--- config.mk ---
export PLATFORM = ihp-sg13g2
export DESIGN_NAME = usart_receiver_flat
export DESIGN_NICKNAME = d
export VERILOG_FILES = /design/src/rtl/usart_receiver_if.sv /design/src/rtl/usart_receiver.sv /design/src/flat_wrapper.sv
export SDC_FILE = /design/constraint.sdc
export NUM_CORES = 1
export LEC_CHECK = 0
export BUFFER_PORTS_ARGS = -buffer_cell sg13g2_buf_4
export CAP_MARGIN = 0
export CORE_AREA = 22 22 126 129
export DETAILED_ROUTE_END_ITERATION = 16
export DIE_AREA = 0 0 148 151
export SYNTH_ARGS = -nofsm -noshare
export SYNTH_HDL_FRONTEND = slang
export SYNTH_SLANG_ARGS = --single-unit
export TNS_END_PERCENT = 1
--- constraint.sdc ---
create_clock -name i_comm_clock -period 2.39 [get_ports i_comm_clock]
set_input_delay 0.1195 -clock i_comm_clock [delete_from_list [all_inputs] [get_ports i_comm_clock]]
set_output_delay 0.1195 -clock i_comm_clock [all_outputs]
set_load 0.02 [all_outputs]
--- src/rtl/usart_receiver_if.sv ---
// Receive-side bundle between the USART front end and its consumer.
interface usart_receiver_if;
    logic [11:0] clocks_per_bit;
    logic        rx_pin;
    logic        rx_ready;
    logic [7:0]  rx_data;
    logic        rx_valid;
    logic        framing_error;
    logic        overrun_error;
    logic        busy;

    modport master (
        output clocks_per_bit, rx_pin, rx_ready,
        input  rx_data, rx_valid, framing_error, overrun_error, busy
    );

    modport slave (
        input  clocks_per_bit, rx_pin, rx_ready,
        output rx_data, rx_valid, framing_error, overrun_error, busy
    );
endinterface

--- src/rtl/usart_receiver.sv ---
// 8N1 USART receiver: synchroniser, mid-bit sampling FSM, one-entry holding register.
//
// state   | meaning
// --------+-------------------------------------------------------
// S_IDLE  | line idle, waiting for a falling edge on the synchronised line
// S_START | counting to mid start bit, confirming it is still low
// S_DATA  | sampling 8 data bits LSB first, one per bit period
// S_STOP  | sampling the stop bit, delivering or flagging the byte
// S_BREAK | stop bit was low; waiting for the line to return high
module usart_receiver #(
    parameter int SYNC_STAGES = 2
) (
    input  logic             i_comm_clock,
    input  logic             i_reset_n,
    usart_receiver_if.slave  bus
);

    typedef enum logic [2:0] {
        S_IDLE,
        S_START,
        S_DATA,
        S_STOP,
        S_BREAK
    } state_t;

    logic [SYNC_STAGES-1:0] r_sync;
    logic                   r_rx_prev;
    logic                   w_rx_sync;

    state_t      r_state, w_state_nxt;
    logic [11:0] r_cnt, w_cnt_nxt;
    logic [11:0] r_cpb, w_cpb_nxt;
    logic [2:0]  r_bit_idx, w_bit_idx_nxt;
    logic [7:0]  r_shift, w_shift_nxt;
    logic        w_deliver;
    logic        w_frame_err;

    logic [7:0]  r_data;
    logic        r_valid;
    logic        r_framing_error;
    logic        r_overrun_error;

    assign w_rx_sync = r_sync[SYNC_STAGES-1];

    // Bring rx_pin into the clock domain and keep the previous value for edge detect.
    always_ff @(posedge i_comm_clock or negedge i_reset_n) begin
        if (!i_reset_n) begin
            r_sync    <= '1;
            r_rx_prev <= 1'b1;
        end else begin
            r_sync    <= {r_sync[SYNC_STAGES-2:0], bus.rx_pin};
            r_rx_prev <= w_rx_sync;
        end
    end

    // FSM state, bit timer, bit index, shift register and latched divider.
    always_ff @(posedge i_comm_clock or negedge i_reset_n) begin
        if (!i_reset_n) begin
            r_state   <= S_IDLE;
            r_cnt     <= 12'd0;
            r_cpb     <= 12'd0;
            r_bit_idx <= 3'd0;
            r_shift   <= 8'd0;
        end else begin
            r_state   <= w_state_nxt;
            r_cnt     <= w_cnt_nxt;
            r_cpb     <= w_cpb_nxt;
            r_bit_idx <= w_bit_idx_nxt;
            r_shift   <= w_shift_nxt;
        end
    end

    // Next-state logic; a sample is taken in timed states when the timer reaches zero.
    always_comb begin
        w_state_nxt   = r_state;
        w_cnt_nxt     = r_cnt;
        w_cpb_nxt     = r_cpb;
        w_bit_idx_nxt = r_bit_idx;
        w_shift_nxt   = r_shift;
        w_deliver     = 1'b0;
        w_frame_err   = 1'b0;

        if (r_state == S_START || r_state == S_DATA || r_state == S_STOP) begin
            if (r_cnt != 12'd0) begin
                w_cnt_nxt = r_cnt - 12'd1;
            end else begin
                w_cnt_nxt = r_cpb - 12'd1;
            end
        end

        unique case (r_state)
            S_IDLE: begin
                if (r_rx_prev && !w_rx_sync) begin
                    w_state_nxt = S_START;
                    w_cnt_nxt   = bus.clocks_per_bit >> 1;
                    w_cpb_nxt   = bus.clocks_per_bit;
                end
            end
            S_START: begin
                if (r_cnt == 12'd0) begin
                    if (!w_rx_sync) begin
                        w_state_nxt   = S_DATA;
                        w_bit_idx_nxt = 3'd0;
                    end else begin
                        w_state_nxt = S_IDLE;
                    end
                end
            end
            S_DATA: begin
                if (r_cnt == 12'd0) begin
                    w_shift_nxt = {w_rx_sync, r_shift[7:1]};
                    if (r_bit_idx == 3'd7) begin
                        w_state_nxt = S_STOP;
                    end else begin
                        w_bit_idx_nxt = r_bit_idx + 3'd1;
                    end
                end
            end
            S_STOP: begin
                if (r_cnt == 12'd0) begin
                    if (w_rx_sync) begin
                        w_deliver   = 1'b1;
                        w_state_nxt = S_IDLE;
                    end else begin
                        w_frame_err = 1'b1;
                        w_state_nxt = S_BREAK;
                    end
                end
            end
            S_BREAK: begin
                if (w_rx_sync) begin
                    w_state_nxt = S_IDLE;
                end
            end
            default: begin
                w_state_nxt = S_IDLE;
            end
        endcase
    end

    // Holding register with overrun detection; a same-cycle transfer frees the slot.
    always_ff @(posedge i_comm_clock or negedge i_reset_n) begin
        if (!i_reset_n) begin
            r_data          <= 8'd0;
            r_valid         <= 1'b0;
            r_framing_error <= 1'b0;
            r_overrun_error <= 1'b0;
        end else begin
            r_framing_error <= w_frame_err;
            r_overrun_error <= w_deliver && r_valid && !bus.rx_ready;
            if (w_deliver && (!r_valid || bus.rx_ready)) begin
                r_data  <= r_shift;
                r_valid <= 1'b1;
            end else if (r_valid && bus.rx_ready) begin
                r_valid <= 1'b0;
            end
        end
    end

    assign bus.rx_data       = r_data;
    assign bus.rx_valid      = r_valid;
    assign bus.framing_error = r_framing_error;
    assign bus.overrun_error = r_overrun_error;
    assign bus.busy          = (r_state != S_IDLE);

endmodule

--- src/flat_wrapper.sv ---
// flat-port wrapper written by rule: the top's interface ports become plain ports
module usart_receiver_flat 
#(
    parameter int SYNC_STAGES = 2
)
  (i_comm_clock, i_reset_n, bus_clocks_per_bit, bus_rx_pin, bus_rx_ready, bus_rx_data, bus_rx_valid, bus_framing_error, bus_overrun_error, bus_busy);
  usart_receiver_if bus_i ();
  input  logic i_comm_clock;
  input  logic i_reset_n;
  input wire logic [$bits(bus_i.clocks_per_bit)-1:0] bus_clocks_per_bit;
  input wire logic [$bits(bus_i.rx_pin)-1:0] bus_rx_pin;
  input wire logic [$bits(bus_i.rx_ready)-1:0] bus_rx_ready;
  output wire logic [$bits(bus_i.rx_data)-1:0] bus_rx_data;
  output wire logic [$bits(bus_i.rx_valid)-1:0] bus_rx_valid;
  output wire logic [$bits(bus_i.framing_error)-1:0] bus_framing_error;
  output wire logic [$bits(bus_i.overrun_error)-1:0] bus_overrun_error;
  output wire logic [$bits(bus_i.busy)-1:0] bus_busy;
  assign bus_i.clocks_per_bit = bus_clocks_per_bit;
  assign bus_i.rx_pin = bus_rx_pin;
  assign bus_i.rx_ready = bus_rx_ready;
  assign bus_rx_data = bus_i.rx_data;
  assign bus_rx_valid = bus_i.rx_valid;
  assign bus_framing_error = bus_i.framing_error;
  assign bus_overrun_error = bus_i.overrun_error;
  assign bus_busy = bus_i.busy;
  usart_receiver #(.SYNC_STAGES(SYNC_STAGES)) u_core (.i_comm_clock(i_comm_clock), .i_reset_n(i_reset_n), .bus(bus_i));
endmodule
**Word level (Yosys, flattened, before mapping)**

Cells that the tools add are included.

- Register bits: 52
- Input port bits: 16
- Output and inout port bits: 12
- Word-level logic and storage cells: 74

- Add/sub/neg operators: 3
- Equality and inequality tests: 13
- Muxes and demuxes: 26
- Reduce and logical (&&, ||, !) cells: 21

Operators by type and width:

| operator | number |
|---|---|
| 12-bit 2-to-1 mux | 4 |
| 3-bit 2-to-1 mux | 11 |
| 12-bit by 1-bit subtractor with 12-bit output, second input constant | 2 |
| 3-bit case mux with 5 select lines | 1 |
| 12-bit logical NOT | 1 |
| 2-bit != test, second input constant | 6 |
| 12-bit nonzero test | 1 |
| 1-bit 2-to-1 mux | 8 |
| 3-bit by 2-bit == test with 1-bit output, second input constant | 2 |
| 3-bit == test, second input constant | 2 |
| 3-bit case mux with 2 select lines | 1 |
| 6-bit AND reduction | 1 |
| 1-bit logical AND | 5 |
| 5-bit AND reduction | 1 |
| 2-bit by 1-bit != test with 1-bit output, second input constant | 2 |
| 2-bit AND reduction | 2 |
| 2-bit nonzero test | 2 |
| 3-bit by 1-bit adder with 3-bit output, second input constant | 1 |
| 3-bit by 1-bit == test with 1-bit output, second input constant | 1 |
| 1-bit logical NOT | 3 |
| 3-bit logical NOT | 1 |
| 1-bit logical OR | 3 |
| 3-bit nonzero test | 1 |
| 2-bit 2-to-1 mux | 1 |

**Logic depth before layout (Yosys ltp)**

Gate-level depths: netlist (run 1).

- Depth after elaboration: 6
- Mapped depth: 7
- Depth with buffers taken out: 5

**Worst setup path after synthesis (run 1)**

No wires, ideal clock.

- Path type: reg2reg
- Start point: reg u_core.r_cnt[0]
- End point: reg u_core.r_cnt[10]
- Library setup time: 0.135 ns
- Arrival time: 1.145 ns
- Data required time: 2.255 ns
- Path slack: 1.110 ns
- Cell stages (with the launch flop): 7
- Buffers on the path: 1
- Clock period less this slack: 1.280 ns
- Path through: dfrbpq_1 > or4_1 > buf_4 > nor3_2 > a221oi_1 > and3_1 > nor4_2

- Cells in the longest elaborated chain, start to end: 5
- Elaborated cells between the ends (all ways): 6
- Those cells by class: add/sub: 1; mux: 4; reduce/logical: 1

Ends and longest elaborated chain:

| element | RTL line | RTL |
|---|---|---|
| start, declared | usart_receiver.sv:31 | `logic [11:0] r_cnt, w_cnt_nxt;` |
| start signal, assigned | usart_receiver.sv:66 | `r_cnt <= w_cnt_nxt;` |
| 12-bit by 1-bit subtractor with 12-bit output or 12-bit nonzero test (tied branches) | usart_receiver.sv:85, usart_receiver.sv:84 |  |
| 12-bit 2-to-1 mux * | usart_receiver.sv:84 | `if (r_cnt != 12'd0) begin` |
| 12-bit 2-to-1 mux * | usart_receiver.sv:83 | `if (r_state == S_START \|\| r_state == S_DATA \|\| r_state == S_STOP) begin` |
| 12-bit 2-to-1 mux | usart_receiver.sv:93 | `if (r_rx_prev && !w_rx_sync) begin` |
| 12-bit 2-to-1 mux * | usart_receiver.sv:91 | `unique case (r_state)` |
| named net u_core.w_cnt_nxt[10] | usart_receiver.sv:31 |  |

The timed path passes the listed nets; every way through them passes the cells marked *.
A chain may end at the register's enable or synchronous reset.

**Worst setup path after layout (run 1)**

- Start point: reg u_core.r_cnt[1]
- End point: reg u_core.r_cnt[10]

Same word-level chain as after synthesis.

==> results.md, run 1 <==
* R2r setup slk at 0.76 ns
* Initial Util at 43.2%
* CTS tree: done
* WP data arrival at 1.73 ns
* Avg Synthesized Cell Area at 18.7 um2
* Max-fanout violation count at 0
* Cts repair resizes at 0
* Core ar. at 11000 um2
* Die height at 151 um
* Global Route Usage Sum at 5.48%
* Longest Clk Path Bufs at 2
* PortBufs at 27
* Combinational power share at 25.5%
* Grt total ovfl at 0
* Dominant synthesized flop cell: dfrbpq_1
* Die W at 148 um
* Initial antenna violation count at 0
* TritonRoute pass-1 iters at 4
* Status: finished, final reports clean
* Worst-Skew Late Latency at 0.24 ns
* Post-CTS Setup Bufs at 0
* Die area at 22300 um2
* WS Path Type: register to register
* Via count at 2090
* Startpoint class of the critical path: register
* Clock transition at path regs at 0.05 ns
* TritonCTS Sinks at 52
* Tap Cells at 0
* Max VDD drop at 2900 uV
* Most common cell in the netlist: dfrbpq_1
* Switching share of power at 26.8%
* GPL Wtd Cong at 0.477
* RSZ-0062 raised after global routing: no
* Max Fclk at 614 MHz
* Vias in the first global route at 2130
* Crit end category: register
* Area Growth Syn to Fin at 13.0%
* Hold Buf Count CTS at 1
* Commonest cells post-synth: dfrbpq_1, mux2_1, o21ai_1, a21oi_1, nor2_1
* Max-Cap Viols at 0
* Synth warn at 1
* Worst slew pin tran at 0.485 ns
* P_leak at 0.376 uW
* CTS Buf Count at 9
* Sequential area share after synthesis at 53.8%
* Initial drt markers at 126
* Root buffer cell: buf_4
* Wire per inst at 27.8 um
* Psw at 703 uW
* Placed inst area at 5170 um2
* Post-Syn Instances at 254
* Fin crit share at 68.1%
* Vias per inst at 6.85
* Fill cells at 647
* DRT Wirelength at 8490 um
* Final slew viol count at 0
* I/O Pins at 28
* Post-route cell area at 5350 um2
* DR DRC count at 0
* Final Power at 2620 uW
* Netlist Area Pre-Place at 4740 um2
* PD cells at 490 nW/um2
* Yosys reg bits at 52
* Max-slew headroom at 80.6%
* Antenna viol nets, final at 0
* Syn nets at 270
* Setup TNS at 0 ns
* Layout cell share with drive strength beyond 1 at 13.8%
* Hold Path Class: primary input to register
* Setup Viol. Count Final at 0
* Num rows at 28
* Max FO, Critical Path at 8
* Clock Skews at 0.00731 ns
* Hold Fails Final Rpt at 0
* Final net count at 319
* ANT cells at 0
* Internal Power at 1920 uW
* Placed Cells at 290
* First-pass GRT wire length at 13500 um
* Depth of the CTS H-tree at 3
* Share of the synthesized area in the top cell type at 53.8%
* Fin cells at 305
* Clock group share of total power at 12.6%
* Synth top area cells: dfrbpq_1, mux2_1, o21ai_1
* Synth cell types at 35
* Flop pwr share at 61.9%
* Critical Path RT at 2.49 ns
* DP HPWL at 6480 um
* Final Critical Period at 1.63 ns
* Largest net degree at the start of global routing at 9
* Area leader, netlist: dfrbpq_1
[placed cells by master, fill, tap and decap left out, drive strengths merged, types with 10 or more instances in the layout]
master	instances
dfrbpq	52
nor3	10
o21ai	23
mux2	23
nor4	15
a21oi	15
inv	12
nor2	16
nand2	14
buf	54
[layout make-up]
cell class,instances,area (um2),area share (%)
clock buffer,9,131,2.44
clock inverter,4,21.8,0.407
inverter,8,43.5,0.814
multi-input combinational,185,2050,38.4
sequential,52,2550,47.6
timing repair buffer,47,555,10.4
[final timing paths]
| kind | from | endpoint | cells after the start |
|---|---|---|---|
| max | u_core.r_cnt[1]$_DFF_PN0_ | u_core.r_cnt[10]$_DFF_PN0_ | 6 |
| min | bus_clocks_per_bit[9] | u_core.r_cpb[9]$_DFFE_PN0P_ | 3 |
| max reg2reg | u_core.r_cnt[1]$_DFF_PN0_ | u_core.r_cnt[10]$_DFF_PN0_ | 6 |
| min reg2reg | u_core.r_sync[0]$_DFF_PN1_ | u_core.r_sync[1]$_DFF_PN1_ | 0 |
| max in group asynchronous | i_reset_n | u_core.bus.rx_data[0]$_DFFE_PN0P_ | 4 |
| min in group asynchronous | i_reset_n | u_core.r_bit_idx[2]$_DFFE_PN0P_ | 1 |
[state kept, by name, summed over array words and instances (netlist names), 2 cells and up]
name,cells
u_core.r_cnt,12
u_core.r_cpb,12
u_core.bus.rx_data,8
u_core.r_shift,8
u_core.r_bit_idx,3
u_core.r_state,3
u_core.r_sync,2
[power by group through the flow]
stage | clock (uW) | combinational (uW) | sequential, uW
3_3_place_gp | 0 | 658 | 1640
5_1_grt | 370 | 741 | 1640
3_5_place_dp | 0 | 655 | 1640
4_1_cts | 341 | 666 | 1620
2_1_floorplan | 0 | 519 | 1580
6_report | 329 | 669 | 1620
[per-layer routing]
layer | share of wire [%] | GRT usage, % | routed length (um) | up-vias
Metal1 | - | - | - | 1078
Metal2 | 52 | 14.2 | 4410 | 965
Metal3 | 46 | 8.45 | 3880 | 47
Metal4 | 2.4 | 0 | 202 | 0
Metal5 | 0 | 0 | 0 | -
[logic make-up after synthesis]
group | count (synthesis) | synth area share [%]
simple gates | 98 | 20.3
flops | 52 | 53.8
mux | 23 | 8.81
buf+inv | 17 | 2.87
compound gates | 59 | 12.7
xor+xnor | 5 | 1.53
[critical path: stages, from the launching register on]
cell and delay [ns]:
dfrbpq_1 0.22, or4_1 0.33, nor3_2 0.26, buf_1 0.20, a221oi_1 0.21, and3_1 0.15, nor4_2 0.12
[through the flow]
step | utilization, % | hold WS (ns) | setup WS [ns]
2_1_floorplan | - | 0.170 | 1.11
3_3_place_gp | 47.1 | 0.189 | 0.871
3_5_place_dp | 47.1 | 0.184 | 0.806
4_1_cts | 48.6 | 0.0103 | 0.772
5_1_grt | 48.8 | 0.0256 | 0.686
6_report | 48.8 | 0.0458 | 0.762
Power figures use the tool's default switching activity.
==> run 2, diff against run 1 <==
ABC_AREA = 1   (was not set)
CORE_AREA = 22 22 123 126   (was 22 22 126 129)
DIE_AREA = 0 0 145 148   (was 0 0 148 151)
PLACE_DENSITY = 0.67   (was not set)
clock period = 1.4 ns   (was 2.39 ns; I/O delays follow)
==> results.md, run 2 <==
* Commonest cells post-synth: nand2_1, dfrbpq_1, inv_1, o21ai_1, nor2_1
* Critical Path RT at 1.53 ns (-0.96 ns)
* Tap Cells at 0 (unchanged)
* Initial drt markers at 113 (-10%)
* Most common cell after layout, fill and taps aside: nand2_1
* Sequential area share after synthesis at 56.9% (+3.1 points)
* Final Critical Period at 1.34 ns (-0.289 ns)
* Avg Synthesized Cell Area at 15.7 um2 (-16%)
* Vias in the first global route at 2147 (+0.80%)
* Longest Clk Path Bufs at 2 (unchanged)
* Hold Fails Final Rpt at 0 (unchanged)
* CP most frequent cell: nand2_1
* Initial antenna violation count at 0 (unchanged)
* Netlist Area Pre-Place at 4480 um2 (-5.5%)
* Area leader, netlist: dfrbpq_1
* WP data arrival at 1.47 ns (-0.26 ns)
* Max-fanout violation count at 0 (unchanged)
* Setup TNS at 0 ns (unchanged)
* GPL Wtd Cong at 0.483 (+1.3%)
* Vias per inst at 5.47 (-20%)
* Placed Cells at 335 (+16%)
* Worst slew pin tran at 0.281 ns (-0.204 ns)
* Num rows at 27 (-3.6%)
* Max FO, Critical Path at 6 (-2)
* Core ar. at 10300 um2 (-6.3%)
* Synth cell types at 26 (-26%)
* Max VDD drop at 9750 uV (+240%)
* Synth warn at 1 (unchanged)
* DP HPWL at 5710 um (-12%)
* CTS tree: done
* Yosys reg bits at 52 (unchanged)
* Post-Syn Instances at 286 (+13%)
* Final slew viol count at 0 (unchanged)
* Startpoint class of the critical path: register
* Worst slack at placement at 0.0339 ns (-0.772 ns)
* Delay-heaviest family, CP: simple AND/OR/NAND/NOR gates
* TritonCTS Sinks at 52 (unchanged)
* Largest net degree at the start of global routing at 9 (unchanged)
* Worst-path cell with the longest stage delay: dfrbpq_2
* Grt total ovfl at 0 (unchanged)
* Crit end category: register
* Layout cell share with drive strength beyond 1 at 20.3% (+6.5 points)
* Fill cells at 600 (-7.3%)
* Largest registers: u_core.r_cnt (12), u_core.r_cpb (12)
* Delay of the slowest critical-path stage at 0.20 ns (-0.13 ns)
* Multi-input logic area at 1710 um2 (-17%)
* Max-slew headroom at 88.8% (+8.1 points)
* PortBufs at 27 (unchanged)
* WS Path Type: register to register
* P_leak at 0.326 uW (-13%)
* Final core occ at 53.6% (+4.8 points)
* Via count at 2023 (-3.2%)
* Synth top area cells: dfrbpq_1, nand2_1, o21ai_1
* Fin crit share at 95.6% (+27 points)
* Hold path cells at 3 (unchanged)
* CTS Buf Count at 9 (unchanged)
* Worst-Skew Late Latency at 0.24 ns (about the same)
* Setup Viol. Count Final at 0 (unchanged)
* Clock transition at path regs at 0.05 ns (about the same)
* Syn nets at 302 (+12%)
* DRT Wirelength at 7490 um (-12%)
* Most common cell in the netlist: nand2_1
* Fin cells at 370 (+21%)
* RSZ-0062 raised after global routing: yes
* Critical path depth at 13 (+7)
* CP cell instances: nor2_2, nand2_2, nor2_2, nand3_1, nand2_2, nor2_2, nand3_1, nor3_2, nand3_1, nand2_1, nand2_1, nand2_1, nand2_1
* Dominant synthesized flop cell: dfrbpq_1
* Global Route Usage Sum at 5.14% (-0.34 points)
* Die area at 21500 um2 (-4.0%)
* Clock Skews at 0.00317 ns (-0.00414 ns)
* Commonest cells after routing, fill and taps aside: nand2_1, dfrbpq_1, inv_1, o21ai_1
* TritonRoute pass-1 iters at 4 (unchanged)
* Share of the synthesized area in the top cell type at 56.9% (+3.1 points)
* Final Power at 4430 uW (+69%)
* Area Growth Syn to Fin at 23.1%
* Depth of the CTS H-tree at 3 (unchanged)
* Die W at 145 um (-2.0%)
* Hold Path Class: primary input to register
* PD cells at 804 nW/um2 (+64%)
* ANT cells at 0 (unchanged)
* DR DRC count at 0 (unchanged)
* WP buf/inv at 0 (-1)
* Die height at 148 um (-2.0%)
* Max-Cap Viols at 0 (unchanged)
* Final net count at 384 (+20%)
* Root buffer cell: buf_4
* Setup ws final at 0.0617 ns (-0.701 ns)
* Wire per inst at 20.2 um (-27%)
* Sequential standard cell area at 2570 um2 (+0.71%)
* I/O Pins at 28 (unchanged)
* Status: finished, final reports clean
* Antenna viol nets, final at 0 (unchanged)
* Max Fclk at 747 MHz (+22%)
* Register-to-Register Path Depth at 13 (+7)
* Initial Util at 43.5% (+0.36 points)
* First-pass GRT wire length at 12500 um (-7.4%)
run 2: changes by cell type in the layout (fill, tap and decap cells not counted), sizes merged, moves of 5 or more:
cell / before / now
nor2: 16 / 33
nand2: 14 / 61
mux2: 23 / 3
inv: 12 / 42
or2: 9 / 0
nor4: 15 / 0
o21ai: 23 / 37
a21o: 9 / 4
nand3: 4 / 12
buf: 54 / 77
dlygate4sd3: 2 / 9
a22oi: 8 / 2
run 2: cell type report:
cell class	count	share of cell area, %
timing repair buffer	77	15.9
clock buffer	9	2.37
sequential	52	46.5
inverter	38	3.79
multi-input combinational	190	31.0
clock inverter	4	0.395
run 2: what timing repair did:
action / in CTS / in global routing
hold endpoints to repair: 8 / 2
hold buffers: 7 / 2
resized for setup: 0 / 20
setup buffers: 0 / 13
setup endpoints to repair: 0 / 22
run 2: kinds of logic after synthesis:
logic type                after synthesis  share of synthesized area (%)
and+or+nand+nor                       127                           23.4
xor gates and xnor gates                1                          0.324
buffers and inverters                  44                           5.71
AOI/OAI and AO/OA                      59                           12.5
DFF                                    52                           56.9
muxes                                   3                           1.22
run 2: tightest hold or removal path: cells and delay by family:
| kind | cells | cell delay, ns |
|---|---|---|
| buf+inv | 1 | 0.06 |
| simple gates | 2 | 0.09 |
run 2: where the power goes:
part	internal (uW)	switching (uW)
clock	245	314
sequential	2530	136
combinational	520	684
run 2: metal layers:
metal / vias to the layer above / global-route usage [%] / routed length (um)
Metal1: 1125 / - / -
Metal2: 878 / 13.2 / 4180
Metal3: 20 / 8.06 / 3230
Metal4: 0 / 0 / 77
Metal5: - / 0 / 0
run 2: worst paths after layout:
kind | from | end | slack (ns)
worst max register to register | u_core.r_cnt[10]$_DFF_PN0_ | u_core.r_cnt[8]$_DFF_PN0_ | 0.06
worst min-delay path | bus_clocks_per_bit[9] | u_core.r_cnt[8]$_DFF_PN0_ | 0.01
worst min register to register | u_core.r_sync[0]$_DFF_PN1_ | u_core.r_sync[1]$_DFF_PN1_ | 0.20
max in group asynchronous | i_reset_n | u_core.bus.rx_data[6]$_DFFE_PN0P_ | 0.94
min in group asynchronous | i_reset_n | u_core.r_cnt[7]$_DFF_PN0_ | 0.03
worst max-delay path | u_core.r_cnt[10]$_DFF_PN0_ | u_core.r_cnt[8]$_DFF_PN0_ | 0.06
run 2: metrics by stage:
stage	hold WS [ns]	cell area [um2]
3_3_place_gp	0.185	5060
2_1_floorplan	0.121	4480
3_5_place_dp	0.186	5060
4_1_cts	0.00556	5330
5_1_grt	0.00169	5510
6_report	0.0136	5510
